### src/rtl/mem_arb_pkg.sv
// Shared encodings for mem_arbiter: FSM states, memory_unit func codes and
// the reserved invalid func value.
package mem_arb_pkg;

   typedef enum logic [1:0] {
      IDLE     = 2'd0,
      ISSUE    = 2'd1,
      WAIT_RDY = 2'd2,
      DONE     = 2'd3
   } arb_state_e;

   // Func codes mirror the memory_unit command set.
   localparam logic [1:0] GET_CONTENTS = 2'b00;
   localparam logic [1:0] SET_CONTENTS = 2'b01;
   localparam logic [1:0] GET_FREE     = 2'b10;
   localparam logic [1:0] INVALID_FUNC = 2'b11;

   function automatic logic [15:0] sat_inc16(input logic [15:0] v);
      return (v == 16'hFFFF) ? v : v + 16'd1;
   endfunction

endpackage

### src/rtl/mem_arbiter_rr_pick2.sv
// Combinational two-way round-robin select: a lone requester wins, and on
// contention the client that was not granted last wins.
module rr_pick2 (
   input  logic req0_i,
   input  logic req1_i,
   input  logic last_grant_i,
   output logic valid_o,
   output logic grant_o
);

   always_comb begin
      valid_o = req0_i | req1_i;
      if (req0_i && req1_i) begin
         grant_o = ~last_grant_i;
      end else begin
         grant_o = req1_i;
      end
   end

endmodule

### src/rtl/mem_arbiter.sv
// Two-client round-robin front end for the memory_unit command port.
// Optional grant counters are built when MEM_ARB_STATS_EN is defined.
module mem_arbiter
   import mem_arb_pkg::*;
#(
   parameter int ADDR_W = 10,
   parameter int DATA_W = 28
) (
   input  logic              clk,
   input  logic              rst,
`ifdef MEM_ARB_STATS_EN
   output logic [15:0]       c0_grants,
   output logic [15:0]       c1_grants,
`endif
   input  logic              c0_req,
   input  logic [1:0]        c0_func,
   input  logic [ADDR_W-1:0] c0_addr,
   input  logic [DATA_W-1:0] c0_wdata,
   output logic              c0_ack,
   input  logic              c1_req,
   input  logic [1:0]        c1_func,
   input  logic [ADDR_W-1:0] c1_addr,
   input  logic [DATA_W-1:0] c1_wdata,
   output logic              c1_ack,
   output logic [DATA_W-1:0] rsp_data,
   output logic [ADDR_W-1:0] rsp_addr,
   output logic              rsp_err,
   output logic [1:0]        mem_func,
   output logic              mem_execute,
   output logic [ADDR_W-1:0] mem_addr_in,
   output logic [DATA_W-1:0] mem_data_in,
   input  logic [ADDR_W-1:0] mem_addr_out,
   input  logic [DATA_W-1:0] mem_data_out,
   input  logic              mem_is_ready
);

   arb_state_e        state_q;
   logic              last_grant_q;
   logic              gnt_q;
   logic              c0_ack_q, c1_ack_q, rsp_err_q, mem_execute_q;
   logic [1:0]        mem_func_q;
   logic [ADDR_W-1:0] mem_addr_q, rsp_addr_q;
   logic [DATA_W-1:0] mem_data_q, rsp_data_q;

   logic              pick_valid, pick_gnt;
   logic [1:0]        sel_func;
   logic [ADDR_W-1:0] sel_addr;
   logic [DATA_W-1:0] sel_wdata;

   rr_pick2 u_pick (
      .req0_i       (c0_req),
      .req1_i       (c1_req),
      .last_grant_i (last_grant_q),
      .valid_o      (pick_valid),
      .grant_o      (pick_gnt)
   );

   assign sel_func  = pick_gnt ? c1_func  : c0_func;
   assign sel_addr  = pick_gnt ? c1_addr  : c0_addr;
   assign sel_wdata = pick_gnt ? c1_wdata : c0_wdata;

   always_ff @(posedge clk or negedge rst) begin
      if (!rst) begin
         state_q       <= IDLE;
         last_grant_q  <= 1'b1;
         gnt_q         <= 1'b0;
         c0_ack_q      <= 1'b0;
         c1_ack_q      <= 1'b0;
         rsp_err_q     <= 1'b0;
         mem_execute_q <= 1'b0;
         mem_func_q    <= '0;
         mem_addr_q    <= '0;
         mem_data_q    <= '0;
         rsp_addr_q    <= '0;
         rsp_data_q    <= '0;
      end else begin
         case (state_q)
            IDLE: begin
               // Requests are held off while memory_unit is still initialising.
               if (pick_valid && mem_is_ready) begin
                  gnt_q        <= pick_gnt;
                  last_grant_q <= pick_gnt;
                  mem_func_q   <= sel_func;
                  mem_addr_q   <= sel_addr;
                  mem_data_q   <= sel_wdata;
                  if (sel_func == INVALID_FUNC) begin
                     rsp_err_q <= 1'b1;
                     c0_ack_q  <= ~pick_gnt;
                     c1_ack_q  <= pick_gnt;
                     state_q   <= DONE;
                  end else begin
                     mem_execute_q <= 1'b1;
                     state_q       <= ISSUE;
                  end
               end
            end
            ISSUE: begin
               mem_execute_q <= 1'b0;
               state_q       <= WAIT_RDY;
            end
            WAIT_RDY: begin
               if (mem_is_ready) begin
                  rsp_data_q <= mem_data_out;
                  rsp_addr_q <= mem_addr_out;
                  rsp_err_q  <= 1'b0;
                  c0_ack_q   <= ~gnt_q;
                  c1_ack_q   <= gnt_q;
                  state_q    <= DONE;
               end
            end
            DONE: begin
               c0_ack_q  <= 1'b0;
               c1_ack_q  <= 1'b0;
               rsp_err_q <= 1'b0;
               state_q   <= IDLE;
            end
            default: state_q <= IDLE;
         endcase
      end
   end

   assign c0_ack      = c0_ack_q;
   assign c1_ack      = c1_ack_q;
   assign rsp_err     = rsp_err_q;
   assign rsp_data    = rsp_data_q;
   assign rsp_addr    = rsp_addr_q;
   assign mem_func    = mem_func_q;
   assign mem_execute = mem_execute_q;
   assign mem_addr_in = mem_addr_q;
   assign mem_data_in = mem_data_q;

`ifdef MEM_ARB_STATS_EN
   logic        grant_fire;
   logic [15:0] c0_grants_q, c0_grants_d;
   logic [15:0] c1_grants_q, c1_grants_d;

   // Invalid-func selections count as grants too.
   assign grant_fire = (state_q == IDLE) && pick_valid && mem_is_ready;

   always_comb begin
      c0_grants_d = c0_grants_q;
      c1_grants_d = c1_grants_q;
      if (grant_fire) begin
         if (pick_gnt) begin
            c1_grants_d = sat_inc16(c1_grants_q);
         end else begin
            c0_grants_d = sat_inc16(c0_grants_q);
         end
      end
   end

   always_ff @(posedge clk or negedge rst) begin
      if (!rst) begin
         c0_grants_q <= '0;
         c1_grants_q <= '0;
      end else begin
         c0_grants_q <= c0_grants_d;
         c1_grants_q <= c1_grants_d;
      end
   end

   assign c0_grants = c0_grants_q;
   assign c1_grants = c1_grants_q;
`endif

endmodule
### config.mk
export PLATFORM = asap7
export DESIGN_NAME = mem_arbiter
export DESIGN_NICKNAME = d
export VERILOG_FILES = /design/src/rtl/mem_arb_pkg.sv /design/src/rtl/mem_arbiter_rr_pick2.sv /design/src/rtl/mem_arbiter.sv
export SDC_FILE = /design/constraint.sdc
export NUM_CORES = 1
export LEC_CHECK = 0
export ABC_AREA = 1
export BUFFER_PORTS_ARGS = -buffer_cell BUFx2_ASAP7_75t_R
export CORE_MARGIN = 1
export CORE_UTILIZATION = 30
export CORNER = TC
export DETAILED_ROUTE_END_ITERATION = 8
export PLACE_DENSITY = 0.64
export SETUP_SLACK_MARGIN = 10.0
export SLEW_MARGIN = 0
export SYNTH_ARGS = -nofsm -noshare
export SYNTH_HDL_FRONTEND = slang
export SYNTH_SLANG_ARGS = --single-unit
### constraint.sdc
# times in ps, capacitances in fF
create_clock -name clk -period 260 [get_ports clk]
set_clock_uncertainty 20 [all_clocks]
set_input_delay 26 -clock clk [delete_from_list [all_inputs] [get_ports clk]]
set_output_delay 26 -clock clk [all_outputs]
set_load 1 [all_outputs]
==> out/qor.yml <==
status: "completed"
syn_to_final_growth_pct: 66.5
cts_tree: "done"
timing.fmax_mhz: 3880
drt-initial-drc-count: 101
dp_hpwl_um: 1160
synth_area_leaders: "DFFASRHQNx1, AO21x1, INVx1"
synth_cell_type_count: 21
antenna_left: 0
grt_pass1_wl_um: 2730
core.rowCount: 54
finalCritPeriodShare: 0.992
hold_class: "in -> async"
fin_hold_ws_ps: 0.263
coreArea_um2: 213
crit_path_max_fanout: 7
grt_pass1_vias: 5837
final_area_um2: 108
multi_input_area_um2: 26.5
die_h_um: 16.7
cp_num_buf_inv: 3
synth_area_um2: 64.9
die_area_um2: 279
ir_drop_v: 0.00429
worstPathCellList: "AND2x4 > INVx4 > NOR2x2 > BUFx6f > BUFx16f > NOR2x2 > AO21x1"
io_buffers: 204
start_kind: "flop"
overflow: 0
powerDensity_mw_per_mm2: 19600
wl_per_cell_um: 1.61
fp.dieW_um: 16.7
power.total_w: 0.00212
worst_slew_pin_slew_ps: 103
avgSynthCellArea_um2: 0.132
layout_common_cells: "BUFx2, AO21x1, INVx1"
finalHoldViolCount: 0
max-cap-violations: 0
relSlewSlack: 0.677
grt_usage: 0.0750
synth_top_area_frac: 0.502
ys_seq_elements: 86
synth_cells: 492
setup_viol_count_final: 0
final_common_cell: "BUFx2"
ys_seq_area_frac: 0.502
ctsRootBufferMaster: "BUFx4"
slowest_stage: "DFFASRHQNx1"
fill_cells: 1064
worstPathArrival_ps: 287
cp.required_ps: 289
htreeDepth: 3
critPathTopFamily: "flip-flops"
cts-buffers-inserted: 9
cts_sinks: 86
final_nets: 1134
yosys_warnings: 1
num_vias: 6148
ios: 205
clock_latency_ps: 65
dr.pass1.iters: 3
initial_core_util: 0.304
p_leak_nw: 79.8
yosys.area.top_type: "DFFASRHQNx1"
drt-total-wl_um: 1810
viasPerCell: 5.47
worstSetupEndpointType: "flop"
fin_util: 0.506
fin_crit_ps: 258
drive_above_1_share: 0.524
finalMaxSlewViolations: 0
rsz0062_at_grt: "yes"
regArea_um2: 32.6
critPathKind: "reg -> reg"
gp_congestion: 0.541
remaining_drc_errors: 0
grt_max_degree: 39
place_area_um2: 86.4
clock_path_buffers: 2
max_stage_delay_ps: 71
n_antenna_cell: 0
cp_common_cell: "NOR2x2"
cts.clk_slew.worst_paths_ps: 28
[registers in the layout, indices dropped and copies added, names as in the netlist]
signal,count
rsp_data,28
c0_ack,1
rsp_err,1
mem_data_in,28
state_q,2
rsp_addr,10
c1_ack,1
last_grant_q,1
mem_execute,1
gnt_q,1
mem_func,2
mem_addr_in,10
[report_power, final]
group / internal (W) / total (W) / switching (W)
Sequential: 0.000647 / 0.000754 / 0.000108
Combinational: 0.000617 / 0.00114 / 0.000525
Clock: 0.0000754 / 0.000222 / 0.000146
Total: 0.00134 / 0.00212 / 0.000779
[logic make-up (layout without fill, tap and decap cells)]
logic type,after synthesis,count (layout),share of synthesized area
other,1,86,0.000674
buffers and inverters,127,564,0.108
flip-flops,86,86,0.502
AND/OR/NAND/NOR,145,145,0.203
AO/OA/AOI/OAI,133,134,0.186
[cell type report]
class                   instances  share of cell area
repair buffers                451               0.333
flip-flops and latches         86               0.302
multi-input cells             279               0.245
inverters                      98              0.0406
tie cells                      86              0.0348
well taps                     108              0.0291
clock buffers                   9             0.00850
clock inverters                 6             0.00715
[per-stage QoR]
| step | TNS, ps | setup slack [ps] | cells |
|---|---|---|---|
| after floorplan | 0 | 10.1 | 577 |
| after global placement | -0.412 | -0.412 | 879 |
| after detailed placement | -8.91 | -1.90 | 879 |
| after CTS | 0 | 6.92 | 1082 |
| after global routing | -15.9 | -2.94 | 1123 |
| final | 0 | 2.08 | 1123 |
[tightest hold or removal path, delay by kind of cell]
kind,cells,cell delay [ps]
buf+inv,5,90
[synthesized netlist by cell type]
master / count
AND2x2: 40
NAND2x1: 17
NAND2x2: 3
INVx3: 1
AOI21x1: 5
NOR2x2: 2
INVx2: 4
AO22x1: 2
AND2x4: 1
NOR2x1: 41
BUFx6f: 6
BUFx3: 5
AND3x1: 39
NAND3x1: 2
AO21x1: 119
BUFx2: 18
AO21x2: 1
DFFASRHQNx1: 86
INVx1: 93
TIEHIx1: 1
OAI21x1: 6
[final timing paths]
check                                   to         from  cells after the start  slack, ps
hold reg to reg                mem_execute  mem_execute                      1         37
min in group clk                     gnt_q       c0_req                      4          2
max in group asynchronous     last_grant_q          rst                      5        150
setup / recovery           mem_data_in[15]   state_q[0]                      7          2
hold / removal             mem_data_in[25]          rst                      5        0.3
setup reg to reg           mem_data_in[15]   state_q[0]                      7          2
[layer usage]
| layer | global-route usage | routed length, um | vias to the layer above |
|---|---|---|---|
| M1 | - | - | 2480 |
| M2 | 0.166 | 672 | 3164 |
| M3 | 0.143 | 858 | 395 |
| M4 | 0.0367 | 203 | 109 |
| M5 | 0.0237 | 79 | 0 |
| M6 | 0 | 0 | 0 |
| M7 | 0 | 0 | - |
[timing repair]
action / CTS / global route
endpoints found under the hold margin: 167 / 28
gates cloned: 0 / 6
endpoints found under the setup margin: 50 / 70
hold buffers: 181 / 28
setup buffers: 7 / 7
gates resized for setup: 5 / 38
pin swaps: 9 / 20
No activity file was read; power rests on OpenSTA's default activity.
